$ cat src/rtl/session_timer_pkg.sv
// Shared types and constants for the session countdown timer.
package timer_pkg;

    typedef enum logic [1:0] {
        IDLE   = 2'd0,
        RUN    = 2'd1,
        EXPIRE = 2'd2
    } state_e;

    localparam int unsigned SYNC_STAGES_MIN = 2;

endpackage

$ cat src/rtl/session_timer_if.sv
// Control/status bundle between the session timer and its controller.
interface session_timer_if #(
    parameter int unsigned TICK_W = 8
);
    logic              slow_clk;
    logic              start;
    logic              kick;
    logic              cancel;
    logic [TICK_W-1:0] load_val;
    logic              tick;
    logic              busy;
    logic [TICK_W-1:0] remaining;
    logic              expired;

    modport master (
        output slow_clk, start, kick, cancel, load_val,
        input  tick, busy, remaining, expired
    );

    modport slave (
        input  slow_clk, start, kick, cancel, load_val,
        output tick, busy, remaining, expired
    );
endinterface

$ cat src/rtl/session_timer_tick_edge_detect.sv
// Synchronizes the divided slow wave into clk and emits one tick per rising edge.
module tick_edge_detect
    import timer_pkg::*;
#(
    parameter int unsigned SYNC_STAGES = 2
) (
    input  logic clk,
    input  logic reset,
    input  logic slow_clk,
    output logic tick
);
    localparam int unsigned STAGES =
        (SYNC_STAGES < SYNC_STAGES_MIN) ? SYNC_STAGES_MIN : SYNC_STAGES;

    logic [STAGES-1:0] sync_q;
    logic [STAGES-1:0] fill_q;
    logic              prev_q;
    logic              armed_q;
    logic              edge_q;
    logic              tick_q;
    logic              synced;
    logic              raw_edge;

    assign synced   = sync_q[STAGES-1];
    assign raw_edge = synced & ~prev_q;
    assign tick     = tick_q;

    // fill_q marks when synced reflects real input rather than reset zeros,
    // so a wave already high at release cannot arm the detector.
    always_ff @(posedge clk) begin
        if (reset) begin
            sync_q  <= '0;
            fill_q  <= '0;
            prev_q  <= 1'b0;
            armed_q <= 1'b0;
            edge_q  <= 1'b0;
            tick_q  <= 1'b0;
        end else begin
            sync_q <= {sync_q[STAGES-2:0], slow_clk};
            fill_q <= {fill_q[STAGES-2:0], 1'b1};
            prev_q <= synced;
            if (fill_q[STAGES-1] && !synced) begin
                armed_q <= 1'b1;
            end
            edge_q <= raw_edge & armed_q;
            tick_q <= edge_q;
        end
    end
endmodule

$ cat src/rtl/session_timer.sv
// Session/keypad timeout: counts slow-wave ticks down from a loaded value and pulses expiry.
module session_timer
    import timer_pkg::*;
#(
    parameter int unsigned TICK_W      = 8,
    parameter int unsigned SYNC_STAGES = 2
) (
    input logic            clk,
    input logic            reset,
    session_timer_if.slave bus
);
    logic              tick;
    state_e            state_q, state_d;
    logic [TICK_W-1:0] remaining_q, remaining_d;

    tick_edge_detect #(
        .SYNC_STAGES(SYNC_STAGES)
    ) u_edge (
        .clk     (clk),
        .reset   (reset),
        .slow_clk(bus.slow_clk),
        .tick    (tick)
    );

    always_ff @(posedge clk) begin
        if (reset) begin
            state_q     <= IDLE;
            remaining_q <= '0;
        end else begin
            state_q     <= state_d;
            remaining_q <= remaining_d;
        end
    end

    always_comb begin
        state_d     = state_q;
        remaining_d = remaining_q;
        case (state_q)
            IDLE: begin
                if (bus.start) begin
                    if (bus.load_val != '0) begin
                        state_d     = RUN;
                        remaining_d = bus.load_val;
                    end else begin
                        state_d     = EXPIRE;
                        remaining_d = '0;
                    end
                end
            end
            RUN: begin
                // Reload outranks a same-cycle tick; that tick is dropped.
                if (bus.cancel) begin
                    state_d     = IDLE;
                    remaining_d = '0;
                end else if (bus.start || bus.kick) begin
                    if (bus.load_val != '0) begin
                        remaining_d = bus.load_val;
                    end else begin
                        state_d     = EXPIRE;
                        remaining_d = '0;
                    end
                end else if (tick) begin
                    if (remaining_q <= TICK_W'(1)) begin
                        state_d     = EXPIRE;
                        remaining_d = '0;
                    end else begin
                        remaining_d = remaining_q - TICK_W'(1);
                    end
                end
            end
            EXPIRE: begin
                state_d     = IDLE;
                remaining_d = '0;
            end
            default: begin
                state_d     = IDLE;
                remaining_d = '0;
            end
        endcase
    end

    assign bus.tick      = tick;
    assign bus.busy      = (state_q == RUN);
    assign bus.remaining = remaining_q;
    assign bus.expired   = (state_q == EXPIRE);
endmodule

$ cat src/flat_wrapper.sv
// flat-port wrapper written by rule: the top's interface ports become plain ports
module session_timer_flat import timer_pkg::*;
#(
    parameter int unsigned TICK_W      = 8,
    parameter int unsigned SYNC_STAGES = 2
)
  (clk, reset, bus_slow_clk, bus_start, bus_kick, bus_cancel, bus_load_val, bus_tick, bus_busy, bus_remaining, bus_expired);
  session_timer_if #(.TICK_W(TICK_W)) bus_i ();
  input logic clk;
  input logic reset;
  input wire logic [$bits(bus_i.slow_clk)-1:0] bus_slow_clk;
  input wire logic [$bits(bus_i.start)-1:0] bus_start;
  input wire logic [$bits(bus_i.kick)-1:0] bus_kick;
  input wire logic [$bits(bus_i.cancel)-1:0] bus_cancel;
  input wire logic [$bits(bus_i.load_val)-1:0] bus_load_val;
  output wire logic [$bits(bus_i.tick)-1:0] bus_tick;
  output wire logic [$bits(bus_i.busy)-1:0] bus_busy;
  output wire logic [$bits(bus_i.remaining)-1:0] bus_remaining;
  output wire logic [$bits(bus_i.expired)-1:0] bus_expired;
  assign bus_i.slow_clk = bus_slow_clk;
  assign bus_i.start = bus_start;
  assign bus_i.kick = bus_kick;
  assign bus_i.cancel = bus_cancel;
  assign bus_i.load_val = bus_load_val;
  assign bus_tick = bus_i.tick;
  assign bus_busy = bus_i.busy;
  assign bus_remaining = bus_i.remaining;
  assign bus_expired = bus_i.expired;
  session_timer #(.TICK_W(TICK_W), .SYNC_STAGES(SYNC_STAGES)) u_core (.clk(clk), .reset(reset), .bus(bus_i));
endmodule
$ cat config.mk
export PLATFORM = ihp-sg13g2
export DESIGN_NAME = session_timer_flat
export DESIGN_NICKNAME = d
export VERILOG_FILES = /design/src/rtl/session_timer_pkg.sv /design/src/rtl/session_timer_if.sv /design/src/rtl/session_timer_tick_edge_detect.sv /design/src/rtl/session_timer.sv /design/src/flat_wrapper.sv
export SDC_FILE = /design/constraint.sdc
export NUM_CORES = 1
export LEC_CHECK = 0
export ABC_AREA = 0
export ABC_CLOCK_PERIOD_IN_PS = 1300
export BUFFER_PORTS_ARGS = -buffer_cell sg13g2_buf_2
export CAP_MARGIN = 0
export CORE_ASPECT_RATIO = 1.5
export CORE_MARGIN = 20
export CORE_UTILIZATION = 25
export CTS_BUF_LIST = sg13g2_buf_4
export CTS_CLUSTER_DIAMETER = 80
export DETAILED_ROUTE_END_ITERATION = 16
export SLEW_MARGIN = 20
export SYNTH_ARGS = -nofsm -noshare
export SYNTH_HDL_FRONTEND = slang
export SYNTH_SLANG_ARGS = --single-unit
$ cat constraint.sdc
create_clock -name clk -period 1.3 [get_ports clk]
set_input_delay 0.065 -clock clk [delete_from_list [all_inputs] [get_ports clk]]
set_output_delay 0.065 -clock clk [all_outputs]
set_load 0.05 [all_outputs]
==> results.sh, run 1 <==
export IMPL_status="complete, no violations"
export IMPL_number_of_buffers_created_by_cts=5
export IMPL_clkLatencyLatePin_ns=0.19
export IMPL_hold_path_stages=2
export IMPL_grt_antenna_before_repair=0
export IMPL_syn_avg_cell_area_um2=15.8
export IMPL_finalMaxSlewViolations=0
export IMPL_power_leakage_uw=0.282
export IMPL_port_buffers=24
export IMPL_cts_tree="done"
export IMPL_cts_post_setup_buffers_inserted=0
export IMPL_place_hpwl_um=3140
export IMPL_critical_path_endpoint="u_core.bus.remaining[1]"
export IMPL_rel_slew_slack=0.882
export IMPL_cp_data_required_time_ns=1.37
export IMPL_antennaDiodeCount=0
export IMPL_wl_per_cell_um=23.4
export IMPL_criticalPathCategory="reg2reg"
export IMPL_path_clk_slew_ns=0.04
export IMPL_first_iter_violations=37
export IMPL_yosys_most_used_dff="sg13g2_dfrbpq_1"
export IMPL_worst_hold_startpoint="reset"
export IMPL_worst_pin_slew_ns=0.296
export IMPL_syn_instance_count=113
export IMPL_clock_skew_final_ns=0.00328
export IMPL_area_of_the_mapped_netlist_mm2=0.00179
export IMPL_achievable_frequency_ghz=0.869
export IMPL_finalWeightedCongestion=0.512
export IMPL_ctsLongestPathBuffers=2
export IMPL_floorplan_initialDensity=0.265
export IMPL_warnings_synthesis=1
export IMPL_floorplan_die_area_mm2=0.0157
export IMPL_vias_per_cell=5.82
export IMPL_rr_worst_depth=5
export IMPL_tap_cells=0
export IMPL_clock_root_buffer="sg13g2_buf_4"
export IMPL_synth_top_cells_by_area="sg13g2_dfrbpq_1, sg13g2_nand2_1, sg13g2_o21ai_1"
export IMPL_num_nets_final=184
export IMPL_r2r_end="u_core.bus.remaining[1]"
export IMPL_worst_setup_path_end_kind="register"
export IMPL_critical_path_arrival_ns=1.22
export IMPL_drc_errors=0
export IMPL_grt_util_all_layers=0.0358
export IMPL_ant_nets=0
export IMPL_p_total_uw=1280
export IMPL_tritoncts_num_sinks=18
export IMPL_yosys_area_top_type="sg13g2_dfrbpq_1"
export IMPL_grt_pass1_wl_um=6000
export IMPL_ctsHtreeMaxLevel=2
export IMPL_yosysMostFrequentCell="sg13g2_dfrbpq_1"
export IMPL_dieHeight_um=144
export IMPL_timing_critical_path_from="u_core.state_q[0]"
export IMPL_setup_reg_to_reg_worst_slack_ns=0.15
export IMPL_synth_cell_type_count=25
export IMPL_chipWidth_um=109
export IMPL_power_density_cell_area_mw_per_mm2=566
export IMPL_synthTopCellsByCount="sg13g2_dfrbpq_1, sg13g2_nand2_1, sg13g2_o21ai_1"
export IMPL_hp_class="in2reg"
export IMPL_synth_seq_cells=18
export IMPL_timing_final_setup_violations=0
export IMPL_grt_max_degree=8
export IMPL_postCtsHoldBufs=0
export IMPL_worst_setup_path_start_kind="register"
export IMPL_vdd_ir_drop_max_uv=3070
export IMPL_cts_resized_gates=0
export IMPL_worstPathMaxFanout=7
export IMPL_layout_area_overhead_vs_synth_pct=26.6
export IMPL_synth_top_cell_area_share=0.493
export IMPL_first_global_vias=905
export IMPL_drv_fanout=0
export IMPL_routed_wl_um=3980
export IMPL_final_min_period_over_clock_period=0.885
export IMPL_total_grt_overflow=0
export IMPL_reg2reg_from="u_core.state_q[0]"
export IMPL_synth_seq_area_share=0.493
export IMPL_post_route_util=0.336
export IMPL_floorplan_rows=26
export IMPL_fin_setup_tns_ns=0
export IMPL_max_cap_violations=0
export IMPL_detailroute_via_count=990
export IMPL_placeableCoreArea_mm2=0.00675
export IMPL_layout_cell_share_with_drive_strength_beyond_1=0.194
export IMPL_final_hold_violation_count=0
export IMPL_detail_route_first_pass_iterations=4
export IMPL_rsz0062_at_grt="false"
export IMPL_io_pin_count=25
export IMPL_min_period_ns=1.15
placed cells by master (no fill, tap or decap), drive strengths merged:
cell type  count
a21o           7
a21oi          7
a221oi         1
a22oi          1
and2           4
buf           41
dfrbpq        18
inv            7
nand2         14
nand2b         2
nand3          9
nand3b         4
nor2           5
nor2b          7
nor3           4
nor4           7
o21ai         10
or2            2
or3            1
or4            1
tiehi         18
through the flow:
stage               cells  hold WS, ns  instance area [um2]  setup slack, ns
global placement      159        0.218                 2150            0.104
detailed placement    159        0.219                 2150            0.104
floorplan             130        0.155                 1910            0.167
finish                170       0.0200                 2260            0.150
CTS                   166       0.0176                 2230           0.0689
global route          170      0.00721                 2260           0.0762
cells by family (layout without fill, tap and decap cells):
kind of cell,count (synthesis),count (layout),share of synthesized area
AND/OR/NAND/NOR,60,60,0.316
buffers and inverters,8,48,0.0365
AO/OA/AOI/OAI,26,26,0.150
other,1,18,0.00406
flip-flops,18,18,0.493
layout make-up:
class                   instances  area, um2
fillers                       473       4480
multi-input cells              86        835
clock inverters                 2       10.9
flip-flops and latches         18        882
repair buffers                 36        307
tie cells                      18        131
inverters                       5       27.2
clock buffers                   5       72.6
flip-flops by register name, indices dropped and copies added, names as in the netlist:
register / cells
u_core.bus.remaining: 8
u_core.state_q: 2
u_core.u_edge.armed_q: 1
u_core.u_edge.edge_q: 1
u_core.u_edge.fill_q: 2
u_core.u_edge.prev_q: 1
u_core.u_edge.sync_q: 2
u_core.u_edge.tick: 1
worst max-delay path: stages, from the launching register on:
cell             delay (ns)
sg13g2_dfrbpq_1        0.24
sg13g2_nand2b_2        0.08
sg13g2_nor4_2          0.25
sg13g2_nand2_2         0.19
sg13g2_o21ai_1         0.14
sg13g2_a21o_1          0.13
worst min path at each step:
stage	endpoint	slack, ns
2_1_floorplan	u_core.u_edge.sync_q[0]	0.16
3_3_place_gp	u_core.u_edge.sync_q[0]	0.22
3_5_place_dp	u_core.u_edge.sync_q[0]	0.22
4_1_cts	u_core.u_edge.sync_q[0]	0.02
5_1_grt	u_core.u_edge.sync_q[0]	0.007
6_report	u_core.u_edge.fill_q[1]	0.02
where the power goes:
part / total, uW / switching, uW / internal, uW
sequential: 805 / 21.0 / 784
clock: 284 / 138 / 146
combinational: 193 / 121 / 72.0
routing by layer:
metal	up-vias	track usage	routed length (um)
Metal1	508	-	-
Metal2	450	0.110	2410
Metal3	32	0.0428	1390
Metal4	0	0.00193	173
Metal5	-	0	0
No activity file was read; power rests on OpenSTA's default activity.
==> run 2, diff against run 1 <==
ABC_CLOCK_PERIOD_IN_PS = 900   (was 1300)
SYNTH_HIERARCHICAL = 1   (was unset)
clock period = 0.9 ns   (was 1.3 ns; I/O delays follow)
==> results.sh, run 2 <==
export IMPL_power_switching_fraction=0.229
export IMPL_chipWidth_um=110
export IMPL_min_period_ns=1.00
export IMPL_syn_avg_cell_area_um2=16.2
export IMPL_io_pin_count=25
export IMPL_mostFrequentLayoutCell="sg13g2_buf_2"
export IMPL_criticalPathCategory="reg2reg"
export IMPL_worst_pin_slew_ns=0.181
export IMPL_timing_critical_path_buf_inv=0
export IMPL_max_cap_violations=0
export IMPL_worst_hold_startpoint="bus_load_val[4]"
export IMPL_r2r_end="u_core/bus.remaining[0]"
export IMPL_crit_chain="nor4_2, and2_2, nor2_2, a221oi_1, nor3_1"
export IMPL_finalMaxSlewViolations=0
export IMPL_detail_route_first_pass_iterations=4
export IMPL_grt_pass1_wl_um=6460
export IMPL_ant_nets=0
export IMPL_rel_slew_slack=0.928
export IMPL_hold_path_endpoint="u_core/bus.remaining[4]"
export IMPL_power_leakage_uw=0.290
export IMPL_ctsHtreeMaxLevel=2
export IMPL_worst_stage_delay_on_the_critical_path_ns=0.21
export IMPL_detailroute_via_count=1014
export IMPL_synth_seq_area_share=0.479
export IMPL_place_hpwl_um=3330
export IMPL_worstSetupPathDepth=5
export IMPL_floorplan_die_area_mm2=0.0160
export IMPL_synth_cell_type_count=30
export IMPL_mostFrequentLayoutCells="sg13g2_buf_2, sg13g2_buf_1, sg13g2_tiehi"
export IMPL_warnings_synthesis=5
export IMPL_final_min_period_over_clock_period=1.11
export IMPL_ctsLongestPathBuffers=2
export IMPL_area_of_the_mapped_netlist_mm2=0.00184
export IMPL_tap_cells=0
export IMPL_num_nets_final=206
export IMPL_vias_per_cell=5.25
export IMPL_synth_seq_cells=18
export IMPL_antennaDiodeCount=0
export IMPL_wl_per_cell_um=21.5
export IMPL_routed_wl_um=4150
export IMPL_timing_critical_path_max_delay_family="simple AND/OR/NAND/NOR gates"
export IMPL_hold_path_stages=3
export IMPL_number_of_buffers_created_by_cts=5
export IMPL_power_share_combinational=0.195
export IMPL_vdd_ir_drop_max_uv=3790
export IMPL_synth_top_cells_by_area="sg13g2_dfrbpq_1, sg13g2_o21ai_1, sg13g2_nor3_1"
export IMPL_failed_checks="setup timing"
export IMPL_clkLatencyLatePin_ns=0.19
export IMPL_layout_cell_share_with_drive_strength_beyond_1=0.358
export IMPL_setup_reg_to_reg_worst_slack_ns=-0.10
export IMPL_finalWeightedCongestion=0.521
export IMPL_dieHeight_um=145
export IMPL_cts_tree="done"
export IMPL_p_clk_frac=0.215
export IMPL_reg2reg_from="u_core/bus.remaining[5]"
export IMPL_slack_of_the_critical_path_ns=-0.103
export IMPL_yosysMostFrequentCell="sg13g2_dfrbpq_1"
export IMPL_grt_max_degree=9
export IMPL_clock_root_buffer="sg13g2_buf_4"
export IMPL_yosys_area_top_type="sg13g2_dfrbpq_1"
export IMPL_number_of_flip_flops_in_the_largest_register=8
export IMPL_path_clk_slew_ns=0.04
export IMPL_floorplan_initialDensity=0.259
export IMPL_final_hold_violation_count=0
export IMPL_floorplan_rows=27
export IMPL_critical_path_arrival_ns=1.08
export IMPL_worstPathMaxFanout=7
export IMPL_worst_setup_path_end_kind="register"
export IMPL_status="finished, violations left"
export IMPL_cp_slowest_cell="sg13g2_and2_2"
export IMPL_grt_util_all_layers=0.0369
export IMPL_worst_setup_path_start_kind="register"
export IMPL_yosys_most_used_dff="sg13g2_dfrbpq_1"
export IMPL_first_iter_violations=88
export IMPL_total_grt_overflow=0
export IMPL_drc_errors=0
export IMPL_clock_skew_final_ns=0.00661
export IMPL_achievable_frequency_ghz=0.997
export IMPL_detailedPlace_worstSlack_ns=-0.137
export IMPL_first_global_vias=1043
export IMPL_grt_antenna_before_repair=0
export IMPL_synth_top_cell_area_share=0.479
export IMPL_port_buffers=24
export IMPL_finalHoldWorstSlack_ns=0.0278
export IMPL_cp_data_required_time_ns=0.98
export IMPL_rr_worst_depth=5
export IMPL_net_switching_power_uw=448
export IMPL_p_total_uw=1960
export IMPL_power_density_cell_area_mw_per_mm2=751
export IMPL_internal_power_uw=1510
export IMPL_tritoncts_num_sinks=18
export IMPL_rsz0062_at_grt="true"
export IMPL_synthTopCellsByCount="sg13g2_dfrbpq_1, sg13g2_o21ai_1, sg13g2_nor2_1, sg13g2_nor3_1, sg13g2_nor2b_1"
export IMPL_syn_instance_count=114
export IMPL_hp_class="in2reg"
export IMPL_layout_area_overhead_vs_synth_pct=41.8
export IMPL_placeableCoreArea_mm2=0.00710
export IMPL_timing_final_setup_violations=10
export IMPL_drv_fanout=0
export IMPL_fillerInstances=482
export IMPL_sequentialPowerShare=0.590
-- run 2: changes by cell type after synthesis, sizes merged, moves of 2 or more --
cell    previous run  this run
nor2               5        11
nand3              9         0
nor3               4        11
a21o               7         3
inv                5         8
a221oi             1         3
and2               4         1
a22oi              1         4
nand2b             2         5
nand3b             4         2
nand2             14         6
o21ai             10        12
-- run 2: cell families (layout without fill, tap and decap cells) --
group | Yosys count | after routing | synth area share
other cells | 2 | 18 | 0.00788
compound gates | 28 | 28 | 0.160
flops | 18 | 18 | 0.479
buf+inv | 11 | 74 | 0.0562
simple gates | 55 | 55 | 0.298
-- run 2: per-layer routing --
layer   routed length (um)  global-route usage
Metal2                2280              0.0942
Metal3                1770              0.0580
Metal4                 112                   0
Metal5                   0                   0
-- run 2: metrics by stage --
stage / utilization / cell area (um2) / TNS [ns] / std cells
after floorplan: - / 1980 / -0.278 / 130
after global placement: 0.335 / 2380 / -0.944 / 179
after detailed placement: 0.335 / 2380 / -0.956 / 179
after CTS: 0.359 / 2550 / -0.568 / 191
after global routing: 0.368 / 2610 / -1.09 / 193
final: 0.368 / 2610 / -0.677 / 193
-- run 2: final cells by class --
cell class,count,area [um2],share of cell area
inverters,8,50.8,0.0195
clock buffers,5,72.6,0.0278
repair buffers,58,543,0.208
multi-input cells,83,896,0.343
flip-flops and latches,18,902,0.345
tie cells,18,131,0.0500
clock inverters,3,16.3,0.00625
-- run 2: worst register-to-register path: stages, from the launching register on --
cell             delay, ns
sg13g2_dfrbpq_2       0.19
sg13g2_nor4_2         0.20
sg13g2_and2_2         0.21
sg13g2_nor2_2         0.08
sg13g2_a221oi_1       0.15
sg13g2_nor3_1         0.06
-- run 2: repair_timing --
| action | 4_1_cts | 5_1_grt |
|---|---|---|
| gates resized for setup | 13 | 7 |
| setup buffers | 5 | 2 |
| pin swaps | 6 | 7 |
| hold buffers | 0 | 1 |
| setup endpoints to repair | 10 | 12 |
| cloned | 0 | 0 |
| hold endpoints to repair | 0 | 1 |
-- run 2: how the worst max path moves through the flow --
stage	startpoint	end
2_1_floorplan	u_core/bus.remaining[5]	u_core/bus.remaining[1]
3_3_place_gp	u_core/bus.remaining[1]	u_core/bus.remaining[5]
3_5_place_dp	u_core/bus.remaining[1]	u_core/bus.remaining[5]
4_1_cts	u_core/bus.remaining[5]	u_core/bus.remaining[1]
5_1_grt	u_core/bus.remaining[5]	u_core/bus.remaining[0]
6_report	u_core/bus.remaining[5]	u_core/bus.remaining[0]
-- run 2: power groups by stage --
| stage | Clock (uW) | Sequential (uW) | Combinational, uW |
|---|---|---|---|
| after floorplan | 0 | 1220 | 166 |
| after global placement | 0 | 1170 | 345 |
| after detailed placement | 0 | 1170 | 345 |
| after CTS | 436 | 1160 | 364 |
| after global routing | 475 | 1160 | 413 |
| final | 422 | 1160 | 381 |
==> run 3, diff against run 2 <==
PLACE_DENSITY_LB_ADDON = 0.3   (was unset)
==> results.sh, run 3 (same netlist as run 2, synthesis figures left out) <==
export IMPL_status="finished, violations left"
export IMPL_failed_checks="setup timing"
export IMPL_cts_tree="done"
export IMPL_metal2_routed_wirelength_after_detailed_routing_um=2670
export IMPL_grt_pass1_wl_um=7010
export IMPL_layout_area_overhead_vs_synth_pct=53.1
export IMPL_worst_pin_slew_ns=0.188
export IMPL_rsz0062_at_grt="true"
export IMPL_crit_chain="buf_2, or2_2, a21oi_2, buf_1, nor2_2, a221oi_1"
export IMPL_criticalPathCategory="reg2reg"
export IMPL_finalMaxSlewViolations=0
export IMPL_max_cap_violations=0
export IMPL_first_global_vias=1125
export IMPL_detailroute_wirelength_metal4_um=213
export IMPL_path_clk_slew_ns=0.04
export IMPL_drv_fanout=0
export IMPL_total_grt_overflow=0
export IMPL_place_hpwl_um=3590
export IMPL_wl_per_cell_um=21.9
export IMPL_final_hold_violation_count=0
export IMPL_fin_setup_tns_ns=-0.663
export IMPL_layout_cell_share_with_drive_strength_beyond_1=0.383
export IMPL_final_min_period_over_clock_period=1.11
export IMPL_dieHeight_um=145
export IMPL_placeableCoreArea_mm2=0.00710
export IMPL_tritoncts_num_sinks=18
export IMPL_cp_data_required_time_ns=0.94
export IMPL_mostFrequentLayoutCells="sg13g2_buf_1, sg13g2_buf_2, sg13g2_tiehi"
export IMPL_clock_skew_final_ns=0.00322
export IMPL_ctsLongestPathBuffers=2
export IMPL_worstPathMaxFanout=6
export IMPL_slack_of_the_critical_path_ns=-0.102
export IMPL_floorplan_die_area_mm2=0.0160
export IMPL_drc_errors=0
export IMPL_floorplan_initialDensity=0.259
export IMPL_routed_wl_um=4680
export IMPL_io_pin_count=25
export IMPL_detail_route_first_pass_iterations=4
export IMPL_power_leakage_uw=0.278
export IMPL_num_nets_final=227
export IMPL_clock_root_buffer="sg13g2_buf_4"
export IMPL_finalHoldWorstSlack_ns=0.0364
export IMPL_cp_slowest_cell="sg13g2_dfrbpq_2"
export IMPL_topRoutingLayerUsed="Metal4"
export IMPL_timing_final_setup_violations=10
export IMPL_detailedPlace_worstSlack_ns=-0.119
export IMPL_routed_wl_metal3_um=1790
export IMPL_ant_nets=0
export IMPL_worst_stage_delay_on_the_critical_path_ns=0.20
export IMPL_multi_input_area_um2=951
export IMPL_worst_setup_path_end_kind="register"
export IMPL_seq_area_um2=902
export IMPL_number_of_flip_flops_in_the_largest_register=8
export IMPL_clkLatencyLatePin_ns=0.19
export IMPL_worst_setup_path_start_kind="register"
export IMPL_finalWeightedCongestion=0.511
export IMPL_ctsHtreeMaxLevel=2
export IMPL_port_buffers=24
export IMPL_first_iter_violations=53
export IMPL_vias_per_cell=5.32
export IMPL_detailroute_via_count=1138
export IMPL_grt_max_degree=9
export IMPL_hp_class="in2reg"
export IMPL_post_route_util=0.397
export IMPL_min_period_ns=1.00
export IMPL_rel_slew_slack=0.925
export IMPL_mostFrequentLayoutCell="sg13g2_buf_1"
export IMPL_fillerInstances=478
export IMPL_grt_antenna_before_repair=0
export IMPL_achievable_frequency_ghz=0.998
export IMPL_grt_util_all_layers=0.0407
export IMPL_floorplan_rows=27
export IMPL_critical_path_arrival_ns=1.04
export IMPL_power_density_cell_area_mw_per_mm2=708
export IMPL_chipWidth_um=110
export IMPL_tap_cells=0
export IMPL_number_of_buffers_created_by_cts=5
export IMPL_antennaDiodeCount=0
export IMPL_vdd_ir_drop_max_uv=4640
==> run 3: cell types whose count changed in the layout (fill, tap and decap cells not counted), sizes merged <==
| cell | change |
|---|---|
| buf | +21 |
==> run 3: final timing paths <==
| path | start | endpoint | slack (ns) | cells after the start |
|---|---|---|---|---|
| worst max register to register | u_core/state_q[1] | u_core/state_q[0] | -0.10 | 6 |
| worst min-delay path | bus_load_val[5] | u_core/bus.remaining[5] | 0.04 | 3 |
| worst max-delay path | u_core/state_q[1] | u_core/state_q[0] | -0.10 | 6 |
| worst min register to register | u_core/u_edge/prev_q | u_core/u_edge/edge_q | 0.25 | 1 |
==> run 3: final cells by class <==
| type | count | share of cell area |
|---|---|---|
| Clock buffer | 5 | 0.0257 |
| Clock inverter | 3 | 0.00579 |
| Inverter | 8 | 0.0180 |
| Multi-Input combinational cell | 83 | 0.337 |
| Sequential cell | 18 | 0.320 |
| Tie cell | 18 | 0.0463 |
| Timing Repair Buffer | 79 | 0.247 |
==> run 3: worst max-delay path: cells and delay by family (launching register included) <==
family,cells,cell delay [ns]
compound gates,2,0.27
buf+inv,2,0.19
flops,1,0.20
simple gates,2,0.18
==> run 3: what timing repair did <==
action	in CTS	in global routing
gates resized for setup	15	15
hold buffers	0	1
endpoints found under the setup margin	10	11
setup buffers	19	6
endpoints found under the hold margin	0	1
gates cloned	0	0
pin swaps	13	20
==> run 3: layer usage <==
layer   global-route usage  vias up
Metal5                   0        -
Metal1                   -      597
Metal4            0.000594        0
Metal2               0.111      504
Metal3              0.0580       37
==> run 3: through the flow <==
step / area (um2) / total power, uW / std cells
floorplan: 1980 / 1390 / 130
global route: 2820 / 2090 / 214
detailed placement: 2410 / 1520 / 183
global placement: 2410 / 1510 / 183
CTS: 2690 / 1980 / 208
finish: 2820 / 2000 / 214
==> run 3: report_power, final <==
part           total, uW  switching, uW  internal (uW)
Combinational        432            248            184
Sequential          1160           19.7           1140
Clock                403            189            214
Total               2000            456           1540
